`src/rtl/dmem_access_unit.sv`:
```
// Memory-stage data-memory access unit: turns a load/store in M into one req/ack bus transaction and stalls the pipeline until it completes.
// Optional bus timeout abort is compiled in when DMEM_TIMEOUT_EN is defined.
module dmem_access_unit #(
    parameter int ADDR_W  = 32,
    parameter int DATA_W  = 32,
    parameter int TIMEOUT = 255
) (
    input  logic              clk,
    input  logic              reset,
    input  logic              MemWriteM,
    input  logic              MemtoRegM,
    input  logic [ADDR_W-1:0] ALUOutM,
    input  logic [DATA_W-1:0] WriteDataM,
    output logic [DATA_W-1:0] ReadDataM,
    output logic              StallM,
    output logic              MisalignM,
    output logic              BusErrM,
    output logic              mem_req,
    output logic              mem_we,
    output logic [ADDR_W-1:0] mem_addr,
    output logic [DATA_W-1:0] mem_wdata,
    input  logic              mem_ack,
    input  logic [DATA_W-1:0] mem_rdata,
    output logic [1:0]        dbg_state
);

    // Bus handshake: mem_req rises with addr/we/wdata valid and holds them stable
    // until the single-cycle mem_ack strobe; mem_ack/mem_rdata are only honoured in BUSY.
    typedef enum logic [1:0] {
        IDLE = 2'd0,
        BUSY = 2'd1,
        DONE = 2'd2
    } state_e;

    state_e            state_q, state_d;
    logic              req_q, req_d;
    logic              we_q, we_d;
    logic [ADDR_W-1:0] addr_q, addr_d;
    logic [DATA_W-1:0] wdata_q, wdata_d;
    logic [DATA_W-1:0] rdata_q, rdata_d;
    logic              acc, mis;

    // A non-positive TIMEOUT would make the abort compare meaningless.
    if (TIMEOUT < 1) begin : g_timeout_must_be_positive
    end

`ifdef DMEM_TIMEOUT_EN
    localparam int CNT_W = (TIMEOUT > 255) ? $clog2(TIMEOUT) : 8;
    logic [CNT_W-1:0] cnt_q, cnt_d;
    logic             buserr_q, buserr_d;
    assign BusErrM = buserr_q;
`else
    assign BusErrM = 1'b0;
`endif

    assign acc       = MemWriteM | MemtoRegM;
    assign mis       = acc & (ALUOutM[1:0] != 2'b00);
    assign MisalignM = mis;
    assign StallM    = ((state_q == IDLE) & acc & ~mis) | (state_q == BUSY);

    assign ReadDataM = rdata_q;
    assign mem_req   = req_q;
    assign mem_we    = we_q;
    assign mem_addr  = addr_q;
    assign mem_wdata = wdata_q;
    assign dbg_state = state_q;

    always_comb begin
        state_d = state_q;
        req_d   = req_q;
        we_d    = we_q;
        addr_d  = addr_q;
        wdata_d = wdata_q;
        rdata_d = rdata_q;
`ifdef DMEM_TIMEOUT_EN
        cnt_d    = '0;
        buserr_d = 1'b0;
`endif
        case (state_q)
            IDLE: begin
                req_d = 1'b0;
                if (acc & ~mis) begin
                    addr_d  = {ALUOutM[ADDR_W-1:2], 2'b00};
                    wdata_d = WriteDataM;
                    we_d    = MemWriteM;
                    req_d   = 1'b1;
                    state_d = BUSY;
                end
            end
            BUSY: begin
                if (mem_ack) begin
                    req_d   = 1'b0;
                    if (!we_q) rdata_d = mem_rdata;
                    state_d = DONE;
                end
`ifdef DMEM_TIMEOUT_EN
                else if (cnt_q == CNT_W'(TIMEOUT - 1)) begin
                    req_d    = 1'b0;
                    if (!we_q) rdata_d = DATA_W'(32'hDEADBEEF);
                    buserr_d = 1'b1;
                    state_d  = DONE;
                end else begin
                    cnt_d = cnt_q + 1'b1;
                end
`endif
            end
            DONE:    state_d = IDLE;
            default: state_d = IDLE;
        endcase
    end

    always_ff @(posedge clk or negedge reset) begin
        if (!reset) begin
            state_q  <= IDLE;
            req_q    <= 1'b0;
            we_q     <= 1'b0;
            addr_q   <= '0;
            wdata_q  <= '0;
            rdata_q  <= '0;
`ifdef DMEM_TIMEOUT_EN
            cnt_q    <= '0;
            buserr_q <= 1'b0;
`endif
        end else begin
            state_q  <= state_d;
            req_q    <= req_d;
            we_q     <= we_d;
            addr_q   <= addr_d;
            wdata_q  <= wdata_d;
            rdata_q  <= rdata_d;
`ifdef DMEM_TIMEOUT_EN
            cnt_q    <= cnt_d;
            buserr_q <= buserr_d;
`endif
        end
    end

endmodule

```
`config.mk`:
```
export PLATFORM = asap7
export DESIGN_NAME = dmem_access_unit
export DESIGN_NICKNAME = d
export VERILOG_FILES = /design/src/rtl/dmem_access_unit.sv
export SDC_FILE = /design/constraint.sdc
export NUM_CORES = 1
export LEC_CHECK = 0
export CORE_MARGIN = 1.2
export CORE_UTILIZATION = 23
export CORNER = TC
export DETAILED_ROUTE_END_ITERATION = 7
export DONT_BUFFER_PORTS = 1
export HOLD_SLACK_MARGIN = 2.0
export PLACE_DENSITY = 0.47
export SLEW_MARGIN = 5
export SYNTH_ARGS = -nofsm -noshare
export SYNTH_HDL_FRONTEND = slang
export SYNTH_SLANG_ARGS = --single-unit
export TNS_END_PERCENT = 20
```
`constraint.sdc`:
```
# times in ps, capacitances in fF
create_clock -name clk -period 230 [get_ports clk]
set_input_delay 34.5 -clock clk [delete_from_list [all_inputs] [get_ports clk]]
set_output_delay 34.5 -clock clk [all_outputs]
set_load 10 [all_outputs]
```
`asap7_excerpts/config.mk`:
```
# Excerpt of asap7/config.mk
# A value set with ?= is a default, which the design's own settings replace.
export DONT_USE_CELLS          = *x1p*_ASAP7* *xp*_ASAP7*
export DONT_USE_CELLS          += SDF* ICG*
export PLACE_DENSITY ?= 0.60
export MIN_ROUTING_LAYER       ?= M2
export MIN_CLK_ROUTING_LAYER   ?= M4
export MAX_ROUTING_LAYER       ?= M7
```
`asap7_excerpts/tech.lef`:
```
# Excerpt of asap7/lef/asap7_tech_1x_201209.lef
LAYER M2
  TYPE ROUTING ;
  DIRECTION HORIZONTAL ;
  WIDTH 0.018 ;
  PITCH 0.045 0.036 ;
END M2
LAYER M3
  TYPE ROUTING ;
  DIRECTION VERTICAL ;
  PITCH 0.036 ;
  WIDTH 0.018 ;
END M3
LAYER M4
  TYPE ROUTING ;
  DIRECTION HORIZONTAL ;
  PITCH 0.048 ;
  WIDTH 0.024 ;
END M4
LAYER M5
  TYPE ROUTING ;
  DIRECTION VERTICAL ;
  PITCH 0.048 ;
  WIDTH 0.024 ;
END M5
LAYER M6
  TYPE ROUTING ;
  DIRECTION HORIZONTAL ;
  PITCH 0.064 ;
  WIDTH 0.032 ;
END M6
LAYER M7
  TYPE ROUTING ;
  DIRECTION VERTICAL ;
  PITCH 0.064 ;
  WIDTH 0.032 ;
  TYPE ROUTING ;
  DIRECTION VERTICAL ;
END M7
# Excerpt of asap7/lef/asap7sc7p5t_28_R_1x_220121a.lef
SITE asap7sc7p5t
  CLASS CORE ;
  SIZE 0.054 BY 0.270 ;
END asap7sc7p5t
```
`asap7_excerpts/setRC.tcl`:
```
# Excerpt of asap7/setRC.tcl
# kohm/um and fF/um, for estimates until the routed wires are extracted.
set_layer_rc -layer M2 -resistance 4.62311E-02 -capacitance 1.84542E-01
set_layer_rc -layer M3 -resistance 3.63251E-02 -capacitance 1.53955E-01
set_layer_rc -layer M4 -resistance 2.03083E-02 -capacitance 1.89434E-01
set_layer_rc -layer M5 -resistance 1.93005E-02 -capacitance 1.71593E-01
set_layer_rc -layer M6 -resistance 1.18619E-02 -capacitance 1.76146E-01
set_layer_rc -layer M7 -resistance 1.25311E-02 -capacitance 1.47030E-01
set_wire_rc -signal -resistance 3.23151E-02 -capacitance 1.73323E-01
set_wire_rc -clock -resistance 5.13971E-02 -capacitance 1.44549E-01
```
`asap7_excerpts/cells.lib`:
```
/* An excerpt, not the whole library; the values are those that the flow read. Cells: for some kinds
   of gate, the type with the most total area after synthesis of run 1. Some cells of the worst
   setup path after layout of run 1 are included. Delay tables are given for some arcs of that path.
   Of an arc's conditions, only those that set its delay on the path are kept. Units and nominal
   conditions, the same in each file, are given once. Other cells, attributes and tables are
   omitted. */
/* asap7/lib/NLDM/asap7sc7p5t_AO_RVT_TT_nldm_211120.lib.gz */
library (asap7sc7p5t_AO_RVT_TT_nldm_211120) {
  delay_model : table_lookup;
  capacitive_load_unit (1,ff);
  leakage_power_unit : "1pW";
  time_unit : "1ps";
  voltage_unit : "1V";
  input_threshold_pct_fall : 50;
  input_threshold_pct_rise : 50;
  nom_temperature : 25;
  nom_voltage : 0.7;
  output_threshold_pct_fall : 50;
  output_threshold_pct_rise : 50;
  slew_lower_threshold_pct_fall : 10;
  slew_lower_threshold_pct_rise : 10;
  slew_upper_threshold_pct_fall : 90;
  slew_upper_threshold_pct_rise : 90;
  operating_conditions (PVT_0P7V_25C) {
    process : 1;
    temperature : 25;
    voltage : 0.7;
  }
  cell (AOI21x1_ASAP7_75t_R) {
    area : 0.11664;
    leakage_power () {
      value : 126.959;
    }
    pin (Y) {
      direction : output;
      function : "(!A1 * !B) + (!A2 * !B)";
      max_capacitance : 23.04;
    }
    pin (A1) {
      direction : input;
      capacitance : 1.11252;
    }
    pin (A2) {
      direction : input;
      capacitance : 0.963289;
    }
    pin (B) {
      direction : input;
      capacitance : 1.13437;
    }
  }
}
/* asap7/lib/NLDM/asap7sc7p5t_INVBUF_RVT_TT_nldm_220122.lib.gz */
library (asap7sc7p5t_INVBUF_RVT_TT_nldm_211120) {
  cell (INVx1_ASAP7_75t_R) {
    area : 0.04374;
    leakage_power () {
      value : 51.1588;
    }
    pin (Y) {
      direction : output;
      function : "!A";
      max_capacitance : 46.08;
    }
    pin (A) {
      direction : input;
      capacitance : 0.619928;
    }
  }
}
/* asap7/lib/NLDM/asap7sc7p5t_OA_RVT_TT_nldm_211120.lib.gz */
library (asap7sc7p5t_OA_RVT_TT_nldm_211120) {
  lu_table_template (delay_template_7x7_x1) {
    variable_1 : input_net_transition;
    variable_2 : total_output_net_capacitance;
  }
  cell (OA211x2_ASAP7_75t_R) {
    area : 0.11664;
    pin (Y) {
      direction : output;
      function : "(A1 * B * C) + (A2 * B * C)";
      max_capacitance : 92.16;
      timing () {
        related_pin : "C";
        timing_sense : positive_unate;
        timing_type : combinational;
        when : "(A1 * A2 * B)";
        cell_fall (delay_template_7x7_x1) {
          index_1 ("5, 10, 20, 40, 80, 160, 320");
          index_2 ("1.44, 2.88, 5.76, 11.52, 23.04, 46.08, 92.16");
          values ( \
            "37.0058, 41.0607, 47.5157, 58.1901, 77.7215, 115.512, 190.652", \
            "38.6479, 42.7264, 49.1665, 59.8445, 79.4002, 117.215, 192.336", \
            "42.104, 46.1781, 52.5883, 63.3702, 82.926, 120.724, 195.861", \
            "49.774, 53.8421, 60.2916, 71.0875, 90.6308, 128.458, 203.58", \
            "64.0913, 68.2256, 74.6866, 85.4773, 104.973, 142.811, 217.838", \
            "86.499, 91.0953, 98.195, 109.334, 129.061, 166.855, 241.953", \
            "118.42, 123.889, 131.769, 143.737, 163.894, 201.632, 276.585" \
          );
        }
      }
    }
    pin (A1) {
      direction : input;
      capacitance : 0.488092;
    }
    pin (A2) {
      direction : input;
      capacitance : 0.516908;
    }
    pin (B) {
      direction : input;
      capacitance : 0.393812;
    }
    pin (C) {
      direction : input;
      capacitance : 0.404454;
    }
  }
}
/* asap7/lib/NLDM/asap7sc7p5t_SEQ_RVT_TT_nldm_220123.lib */
library (asap7sc7p5t_SEQ_RVT_TT_nldm_220123) {
  lu_table_template (delay_template_7x7) {
    variable_1 : input_net_transition;
    variable_2 : total_output_net_capacitance;
  }
  cell (DFFASRHQNx1_ASAP7_75t_R) {
    area : 0.37908;
    leakage_power () {
      value : 288.555;
    }
    pin (QN) {
      direction : output;
      function : "IQN";
      max_capacitance : 46.08;
      timing () {
        related_pin : "CLK";
        timing_sense : non_unate;
        timing_type : rising_edge;
        cell_fall (delay_template_7x7) {
          index_1 ("5, 10, 20, 40, 80, 160, 320");
          index_2 ("0.72, 1.44, 2.88, 5.76, 11.52, 23.04, 46.08");
          values ( \
            "52.3163, 58.133, 67.2161, 80.6453, 102.26, 141.037, 216.121", \
            "54.0278, 59.8579, 68.9454, 82.3745, 103.994, 142.767, 217.848", \
            "57.3852, 63.2169, 72.3062, 85.7377, 107.359, 146.133, 221.215", \
            "63.0432, 68.8819, 77.9739, 91.4094, 113.046, 151.79, 226.828", \
            "71.2421, 77.1001, 86.1947, 99.6339, 121.274, 160.028, 235.072", \
            "82.509, 88.3227, 97.4044, 110.844, 132.466, 171.227, 246.26", \
            "97.6352, 103.419, 112.47, 125.896, 147.549, 186.348, 261.403" \
          );
        }
      }
    }
    pin (CLK) {
      direction : input;
      capacitance : 0.462899;
    }
    pin (D) {
      direction : input;
      capacitance : 0.561679;
    }
    pin (RESETN) {
      direction : input;
      capacitance : 0.73979;
    }
    pin (SETN) {
      direction : input;
      capacitance : 1.07945;
    }
    ff (IQN,IQNN) {
      clear : "!SETN";
      clocked_on : "CLK";
      next_state : "!D";
      preset : "!RESETN";
    }
  }
}
```
-- Use of the excerpt's cells after synthesis of run 1
- cells by type (library cell ; number ; area (um^2)):
    DFFASRHQNx1 ; 98 ; 37.150
    AOI21x1 ; 63 ; 7.348
    INVx1 ; 98 ; 4.287
    OA211x2 ; 1 ; 0.117
    other types (17) ; 179 ; 17.394
    all cells ; 439 ; 66.295

-- Cell delays on the worst setup path of the routed design of run 1
Loads are pin plus wire capacitance. Wire resistance can move a delay away from a plain table lookup.
- path type: reg2out
- clock arrival at the launching flip-flop: 66.2 ps
- arc by arc (library cell ; pins ; edges ; wire delay to the input (ps) ; slew at the input (ps) ; fanout ; output load (fF) ; cell delay (ps) ; arrival at the output (ps)):
    DFFASRHQNx1 ; CLK to QN ; rise to fall ; 0.0 ; 28.5 ; 2 ; 1.15 ; 63.2 ; 129.4
    OA211x2 ; C to Y ; fall to fall ; 0.1 ; 24.8 ; 2 ; 1.75 ; 44.8 ; 174.3
    AND2x4 ; B to Y ; fall to fall ; 0.1 ; 16.5 ; 2 ; 1.90 ; 21.2 ; 195.6
    AO21x2 ; B to Y ; fall to fall ; 0.2 ; 9.5 ; 1 ; 10.59 ; 43.2 ; 239.0
- data arrival time: 240.7 ps
- required time: 195.5 ps
- path slack: -45.2 ps

==> metrics, run 1 <==
# rows 62; I/O pin count 204; pre-CTS setup slack about 15 ps; Vias/cell 6.08; clk buf depth 2; htree depth 3; multi-input combinational cell area between 20 and 25 um2; flop2flop setup slack -10 ps; wirelength, routed 1940 um; Synth warnings 1; GRT Total Usage 5.72%; Die Footprint ~380 um2; class of the tightest hold or removal check input pin to flop; number of max-cap violations 0; mapped cell area 66.3 um2; M3 Wirelength 898 um; Yosys top cell area share 56.0%; antenna-violating nets left 0; die height 19.4 um; Buf+Inv Stages, Crit Path 0; CP Max Fanout 2; Yosys reg bits between 90 and 100; Fill cells roughly 1200; Root Driver BUFx4; Tmin final 275 ps; Storage cell area around 37 um2; Post-Syn Instances 439; via count between 5000 and 6000; Power Density ~24000 nW/um2; gp weighted congestion 0.544; period utilisation layout 120%; TNS Setup -165 ps; Finished Cell Area 96.2 um2; status finished with violations; CTS tree done; hpwl dp 1240 um; CTS clk-pin slew, worst paths between 20 and 30 ps; CP Capture Type output pin; number of global-route vias before repair roughly 5000; Worst IR Drop VDD 0.00785 V; Critical Path RT 196 ps; initial core utilization between 20% and 30%; synth top area cells DFFASRHQNx1, AOI21x1, AO21x1; Avg WL per Cell 2.11 um; share of layout cells above drive strength 1 49.7%; worst path arrival time around 240 ps; pin count of the biggest net entering global routing 89; I/O Buffers 0; Fin. Hold Viols 0; Slew @ Worst Pin around 150 ps; register area share after synthesis 56.0%; Setup CP Type flop to output pin; first-pass GRT wire length approximately 2700 um; Reg2Reg Depth 5; max frequency 3630 MHz; hold endpoint ReadDataM[28]; number of clock sinks 98; crit-path cells OA211x2 > AND2x4 > AO21x2; M4 WL between 200 and 300 um; max-slew violation count 0; cell family with the largest share of critical-path delay compound AO/OA/AOI/OAI gates; Hold Path Depth 3; P&R area growth vs syn 45.1%; skew final 5.06 ps; crit-path max cell delay roughly 63 ps; failing checks negative setup slack; CP max-delay cell DFFASRHQNx1; Hold Startpoint mem_rdata[28]; RSZ-0062 raised after global routing yes; startpoint types flop; Leak around 64 nW; Mean Syn Cell Area about 0.15 um2; number of CTS-inserted buffers 9; setup violators final 23; Die X 19.4 um; post-synth top area cell DFFASRHQNx1; DRT M2 WL 681 um; worst skew pair latency 66 ps; n_diodes 0; Core Area 283 um2; DR iter-0 viols 103; setup ws final -45.2 ps; Residual DRC 0; DR pass1 iterations 4; Post-DP Area 73.3 um2; reg2reg start dbg_state[0]; grt ovf 0; R2R Path End mem_wdata[6]; Final nets 891; unique cell type count in the Yosys netlist 21; Slew HR 53.3%
==> kinds of logic (layout without fill, tap and decap cells) <==
group	after synthesis	count (layout)	synth area share, %
flops	98	98	56.0
other cells	2	101	0.132
simple gates	36	36	6.27
buf+inv	139	395	12.3
compound gates	164	164	25.2
==> routing by layer <==
| layer | share of wire, % | global-route usage, % |
|---|---|---|
| M2 | 35 | 12.0 |
| M3 | 46 | 11.2 |
| M4 | 14 | 3.13 |
| M5 | 4.7 | 1.86 |
| M6 | 0 | 0 |
| M7 | 0 | 0 |
==> worst max path at each step <==
stage                              end  cells past startpoint  slack [ps]    startpoint
after floorplan                 StallM                      6         -29  dbg_state[1]
after global placement          StallM                      3          16  dbg_state[0]
after detailed placement  mem_wdata[5]                      4          15  dbg_state[0]
after CTS                       StallM                      3         -48  dbg_state[1]
after global routing            StallM                      3         -54  dbg_state[0]
final                           StallM                      3         -45  dbg_state[0]
==> state kept, by name (all words and copies together), names as in the netlist <==
name / count
mem_req: 1
mem_wdata: 32
ReadDataM: 32
mem_we: 1
dbg_state: 2
mem_addr: 30
==> worst reg2reg max path: cells and delay by family, from the launching register on <==
kind / cells / stage delay [ps]
AOI/OAI and AO/OA: 3 / 98
buffers and inverters: 2 / 62
DFF: 1 / 63
==> power breakdown <==
part           switching, mW  internal [mW]
combinational          0.937          0.309
clock                  0.172         0.0982
sequential             0.116          0.687
==> final cells by class <==
class	count	share of cell area [%]
Tie cell	101	4.59
Clock inverter	4	0.349
Clock buffer	11	1.21
Tap cell	124	3.76
Multi-Input combinational cell	200	21.7
Timing Repair Buffer	281	24.2
Inverter	99	5.52
Sequential cell	98	38.6
==> cells in the final DEF, fill, tap and decap left out <==
cell type    netlist  final
AND2x4             1      1
AND3x1             1      1
AND5x1            32     32
AO21x1            68     67
AO21x2            30     31
AO32x1             1      1
AOI21x1           63     63
BUFx10             0      2
BUFx12f            1      7
BUFx16f            0      1
BUFx2             26    252
BUFx24             0      1
BUFx3              3     14
BUFx4              0      9
BUFx6f             8      4
BUFx8              0      2
DFFASRHQNx1       98     98
INVx1             98     34
INVx2              1     63
INVx3              0      4
INVx4              0      1
INVx5              0      1
NOR2x1             1      1
OA211x2            1      1
OA22x2             1      1
OR4x1              1      1
TIEHIx1            1     98
TIELOx1            1      3
==> cells in the mapped netlist <==
library cell	count
DFFASRHQNx1	98
INVx1	98
AO21x1	68
AOI21x1	63
AND5x1	32
AO21x2	30
BUFx2	26
BUFx6f	8
BUFx3	3
BUFx4f	2
AND2x4	1
AND3x1	1
AO32x1	1
BUFx12f	1
INVx2	1
NOR2x1	1
OA211x2	1
OA22x2	1
OR4x1	1
TIEHIx1	1
TIELOx1	1
==> what timing repair did <==
action                                  CTS  global route
hold buffers                            134           118
cloned                                    1             1
endpoints found under the setup margin   35           112
pin swaps                                13             3
setup buffers                             6             1
hold endpoints to repair                196            73
==> through the flow <==
| step | hold slack [ps] | cells | power (mW) | utilization, % |
|---|---|---|---|---|
| 2_1_floorplan | 13.3 | 538 | 1.83 | - |
| 3_3_place_gp | 15.9 | 644 | 1.92 | 25.9 |
| 3_5_place_dp | 15.3 | 644 | 1.93 | 25.9 |
| 4_1_cts | -18.1 | 800 | 2.27 | 30.5 |
| 5_1_grt | 1.85 | 918 | 2.39 | 34.0 |
| 6_report | 5.38 | 918 | 2.32 | 34.0 |
(Power assumes the default switching activity.)
==> run 2: changes to the inputs <==
- CORE_ASPECT_RATIO: not set -> 1.4
- RECOVER_POWER: not set -> 100
- SLEW_MARGIN: 5 -> 20
==> metrics, run 2 (same netlist as run 1, synthesis figures left out) <==
Hold Startpoint MemWriteM (was mem_rdata[28]); M3 Wirelength 925 um (was 898 um); number of global-route vias before repair 5029 (was 5008); RSZ-0062 raised after global routing yes (unchanged); worst path arrival time 243 ps (was 241 ps); skew final 5.48 ps (was 5.06 ps); CP Capture Type output pin (unchanged); Slew HR 2.67% (was 53.3%); share of layout cells above drive strength 1 51.0% (was 49.7%); I/O Buffers 0 (unchanged); Avg WL per Cell 2.08 um (was 2.11 um); Residual DRC 0 (unchanged); Worst IR Drop VDD 0.00425 V (was 0.00785 V); crit-path cells OA211x2 > AND2x4 > AO21x2 (unchanged); status finished with violations (unchanged); most frequent cells in the layout BUFx2, DFFASRHQNx1, TIEHIx1 (unchanged); initial core utilization 23.6% (was 23.4%); grt ovf 0 (unchanged); Setup CP Type flop to output pin (unchanged); hpwl dp 1250 um (was 1240 um); Die X 16.7 um (was 19.4 um); CTS clk-pin slew, worst paths 30 ps (was 28 ps); setup violators final 94 (was 23); class of the tightest hold or removal check input pin to flop (unchanged); Power Density 23800 nW/um2 (was 24100 nW/um2); Die Footprint 377 um2 (was 375 um2); # rows 73 (was 62); antenna-violating nets left 0 (unchanged); reg2reg start dbg_state[1] (was dbg_state[0]); Critical Path Start dbg_state[1] (was dbg_state[0]); Critical Path RT 196 ps (about the same); Root Driver BUFx4 (unchanged); placed cells 662 (was 644); crit-path max cell delay 64 ps (was 63 ps); first-pass GRT wire length 2770 um (was 2710 um); failing checks negative setup slack (unchanged); CTS tree done (unchanged); max frequency 3610 MHz (was 3630 MHz); DR pass1 iterations 3 (was 4); htree depth 3 (unchanged); GRT Total Usage 5.82% (was 5.72%); Final nets 908 (was 891); Slew @ Worst Pin 311 ps (was 150 ps); Vias/cell 5.94 (was 6.08); pin count of the biggest net entering global routing 65 (was 89); Leak 68.1 nW (was 64.4 nW); worst skew pair latency 68 ps (was 66 ps); number of clock sinks 98 (unchanged); clk buf depth 2 (unchanged); Fill cells 1230 (was 1223); core utilization of the finished layout 35.3% (was 34.0%); die height 22.5 um (was 19.4 um); Fin Hold WS 16.8 ps (was 5.38 ps); M4 WL 227 um (was 267 um); DRT M2 WL 745 um (was 681 um); CP Max Fanout 2 (unchanged); Tmin final 277 ps (was 275 ps); n_diodes 0 (unchanged); number of CTS-inserted buffers 9 (unchanged); Finished Layout Cells 958 (was 918); wirelength, routed 1990 um (was 1940 um); setup ws final -47.1 ps (was -45.2 ps); period utilisation layout 120% (about the same); DR iter-0 viols 62 (was 103); Core Area 281 um2 (was 283 um2); startpoint types flop (unchanged); I/O pin count 204 (unchanged); via count 5693 (was 5578); Fin. Hold Viols 0 (unchanged); most common cell after layout, fill and taps aside BUFx2 (unchanged); CP max-delay cell DFFASRHQNx1 (unchanged); max-slew violation count 0 (unchanged); Pwr Total 2.36 mW (was 2.32 mW); number of max-cap violations 0 (unchanged); P&R area growth vs syn 49.7% (was 45.1%); gp weighted congestion 0.528 (was 0.544)
-- run 2: critical path, delay by kind of cell (launching register included) --
kind | cells | cell delay (ps)
compound gates | 2 | 88
simple gates | 1 | 21
flops | 1 | 64
-- run 2: final cells by class --
| cell class | instances | area (um2) | share of cell area, % |
|---|---|---|---|
| clock buffer | 15 | 1.69 | 1.70 |
| clock inverter | 1 | 0.0729 | 0.0734 |
| inverter | 99 | 5.38 | 5.42 |
| multi-input combinational | 200 | 20.9 | 21.1 |
| sequential | 98 | 37.1 | 37.4 |
| tap | 146 | 4.26 | 4.29 |
| tie | 101 | 4.42 | 4.45 |
| timing repair buffer | 298 | 25.4 | 25.6 |
-- run 2: metrics by stage --
stage | cell area [um2] | setup slack (ps) | setup TNS (ps)
3_5_place_dp | 73.7 | 6.24 | 0
5_1_grt | 99.3 | -56.6 | -2091
4_1_cts | 88.0 | -50.0 | -81.5
6_report | 99.3 | -47.1 | -1406
2_1_floorplan | 70.7 | -29.0 | -33.0
3_3_place_gp | 73.7 | 5.21 | 0
-- run 2: report_power, final --
| group | total [mW] | internal (mW) | switching [mW] |
|---|---|---|---|
| sequential | 0.806 | 0.687 | 0.118 |
| clock | 0.298 | 0.132 | 0.166 |
| combinational | 1.26 | 0.321 | 0.939 |
-- run 2: routing by layer --
metal,global-route usage (%),vias to the layer above
M1,-,2081
M2,12.0,3091
M3,11.2,419
M4,3.24,98
M5,2.26,4
M6,0,0
M7,0,-
-- run 2: path summary, 6_finish.rpt --
path / slack (ps) / end / cells after the start
setup / recovery: -47 / StallM / 3
hold / removal: 17 / mem_we / 4
setup reg to reg: -28 / mem_wdata[30] / 7
hold reg to reg: 70 / mem_req / 2
max in group asynchronous: 0.7 / mem_wdata[5] / 5
min in group asynchronous: 64 / mem_addr[29] / 4
-- run 2: timing repair --
action                                  4_1_cts  5_1_grt
endpoints found under the setup margin       57      103
setup buffers                                 9        6
pin swaps                                     1        4
endpoints found under the hold margin       196       76
cloned                                        2        5
hold buffers                                139      120
==> run 3: changes to the inputs <==
- CAP_MARGIN: not set -> 20
- PLACE_DENSITY: 0.47 -> 0.46
- clock period: 230 -> 340 ps (I/O delays scaled with it)
==> metrics, run 3 (same netlist as run 1, synthesis figures left out) <==
Core Area 281 um2 (unchanged); Fin. Hold Viols 0 (unchanged); class of the tightest hold or removal check input pin to flop (unchanged); startpoint types flop (unchanged); failing checks max-slew violations (was negative setup slack); number of clock sinks 98 (unchanged); setup violators final 0 (was 94); Comb pwr share 53.0% (was 53.3%); crit path capture mem_wdata[18] (was StallM); first-pass GRT wire length 2690 um (was 2770 um); Power Density 18100 nW/um2 (was 23800 nW/um2); Vias/cell 6.00 (was 5.94); # rows 73 (unchanged); reg2reg start dbg_state[0] (was dbg_state[1]); pin count of the biggest net entering global routing 99 (was 65); Clk pwr share 12.9% (was 12.6%); flop2flop setup slack 9 ps (was -28 ps); core utilization of the finished layout 30.5% (was 35.3%); n_diodes 0 (unchanged); skew final 5.19 ps (was 5.48 ps); GR Util M2 11.4% (was 12.0%); hpwl dp 1220 um (was 1250 um); Post-DP Area 72.2 um2 (was 73.7 um2); clk buf depth 2 (unchanged); I/O Buffers 0 (unchanged); wirelength, routed 1740 um (was 1990 um); Top Usage Layer GRT M2 (unchanged); max frequency 3020 MHz; antenna-violating nets left 0 (unchanged); DR iter-0 viols 106 (was 62); number of global-route vias before repair 5015 (was 5029); Residual DRC 0 (unchanged); pre-CTS setup slack 70.1 ps (was 6.24 ps); Setup CP Type flop to flop (was flop to output pin); period utilisation layout 97.4%; CP Capture Type flop (was output pin); number of max-cap violations 0 (unchanged); number of CTS-inserted buffers 9 (unchanged); CTS clk-pin slew, worst paths 31 ps (was 30 ps); RSZ-0062 raised after global routing no (was yes); gp weighted congestion 0.530 (was 0.528); I/O pin count 204 (unchanged); Avg WL per Cell 2.08 um (about the same); Finished Cell Area 85.6 um2 (was 99.3 um2); Die Footprint 377 um2 (unchanged); Slew @ Worst Pin 452 ps (was 311 ps); grt ovf 0 (unchanged); max-slew violation count 99 (was 0); share of layout cells above drive strength 1 32.3% (was 51.0%); Pwr Total 1.55 mW (was 2.36 mW); htree depth 3 (unchanged); Slew HR -41.4% (was 2.67%); Sw Pwr 0.812 mW (was 1.22 mW); Flop pwr share 34.1% (about the same); CTS tree done (unchanged); Critical Path RT 392 ps (was 196 ps); Die X 16.7 um (unchanged); P&R area growth vs syn 29.1% (was 49.7%); CP Max Fanout 45 (was 2); P_int 0.733 mW (was 1.14 mW); Worst IR Drop VDD 0.00383 V (was 0.00425 V); R2R Path End mem_wdata[18] (was mem_wdata[30]); Final nets 783 (was 908); GRT Total Usage 5.63% (was 5.82%); TNS Setup 0 ps (was -1406 ps); Reg2Reg Depth 5 (was 7); worst skew pair latency 68 ps (about the same); worst path arrival time 383 ps (was 243 ps); DR pass1 iterations 4 (was 3); status finished with violations (unchanged); most frequent cells in the layout BUFx2, INVx1, DFFASRHQNx1, TIEHIx1, AO21x1 (was BUFx2, DFFASRHQNx1, TIEHIx1); die height 22.5 um (unchanged); Leak 49.5 nW (was 68.1 nW); Switching Share 52.6% (was 51.7%); GR Util M3 10.8% (was 11.2%); Critical Path Start dbg_state[0] (was dbg_state[1]); Fin Hold WS 15.9 ps (was 16.8 ps); Tmin final 331 ps; grt M4 use 3.38% (was 3.24%); Finished Layout Cells 833 (was 958); most common cell after layout, fill and taps aside BUFx2 (unchanged); Root Driver BUFx4 (unchanged); via count 4998 (was 5693); setup ws final 8.83 ps (was -47.1 ps); initial core utilization 23.6% (unchanged); placed cells 655 (was 662)
-- run 3: changes by cell type in the layout (fill, tap and decap cells not counted), sizes merged --
| cell | delta |
|---|---|
| BUF | -129 |
| INV | +4 |
-- run 3: critical path: stages, from the launching register on --
cell and delay [ps]:
DFFASRHQNx1 67, OA211x2 33, AND2x4 33, BUFx2 77
AO21x2 47, BUFx2 18
-- run 3: repair_timing --
item	in CTS	in global routing
hold buffers	135	27
endpoints found under the setup margin	0	1
hold endpoints to repair	195	27
setup buffers	0	0
-- run 3: cell type report --
type	instances	area, um2
fillers	1287	195
flip-flops and latches	98	37.1
multi-input cells	200	20.9
repair buffers	173	12.8
tie cells	101	4.42
inverters	99	4.33
well taps	146	4.26
clock buffers	11	1.30
clock inverters	5	0.437
-- run 3: power by group through the flow --
stage	Clock [mW]	Sequential (mW)	Combinational [mW]
floorplan	0	0.531	0.705
global placement	0	0.538	0.734
detailed placement	0	0.539	0.737
CTS	0.206	0.528	0.820
global route	0.217	0.536	0.847
finish	0.199	0.528	0.819
-- run 3: worst min-delay path by stage --
stage | slack, ps | start | cells after the start | end
final | 16 | ALUOutM[13] | 3 | mem_addr[13]
after global routing | 8 | ALUOutM[7] | 3 | mem_addr[7]
after CTS | -2 | mem_rdata[11] | 2 | ReadDataM[11]
after detailed placement | 33 | reset | 0 | ReadDataM[18]
after global placement | 32 | reset | 0 | ReadDataM[18]
after floorplan | 30 | reset | 0 | ReadDataM[0]
-- run 3: routing by layer --
metal  share of wire (%)  routed length, um  vias up
M1                     -                  -     1831
M2                    36                617     2699
M3                    46                801      372
M4                    13                227       96
M5                   5.2                 90        0
M6                     0                  0        0
M7                     0                  0        -
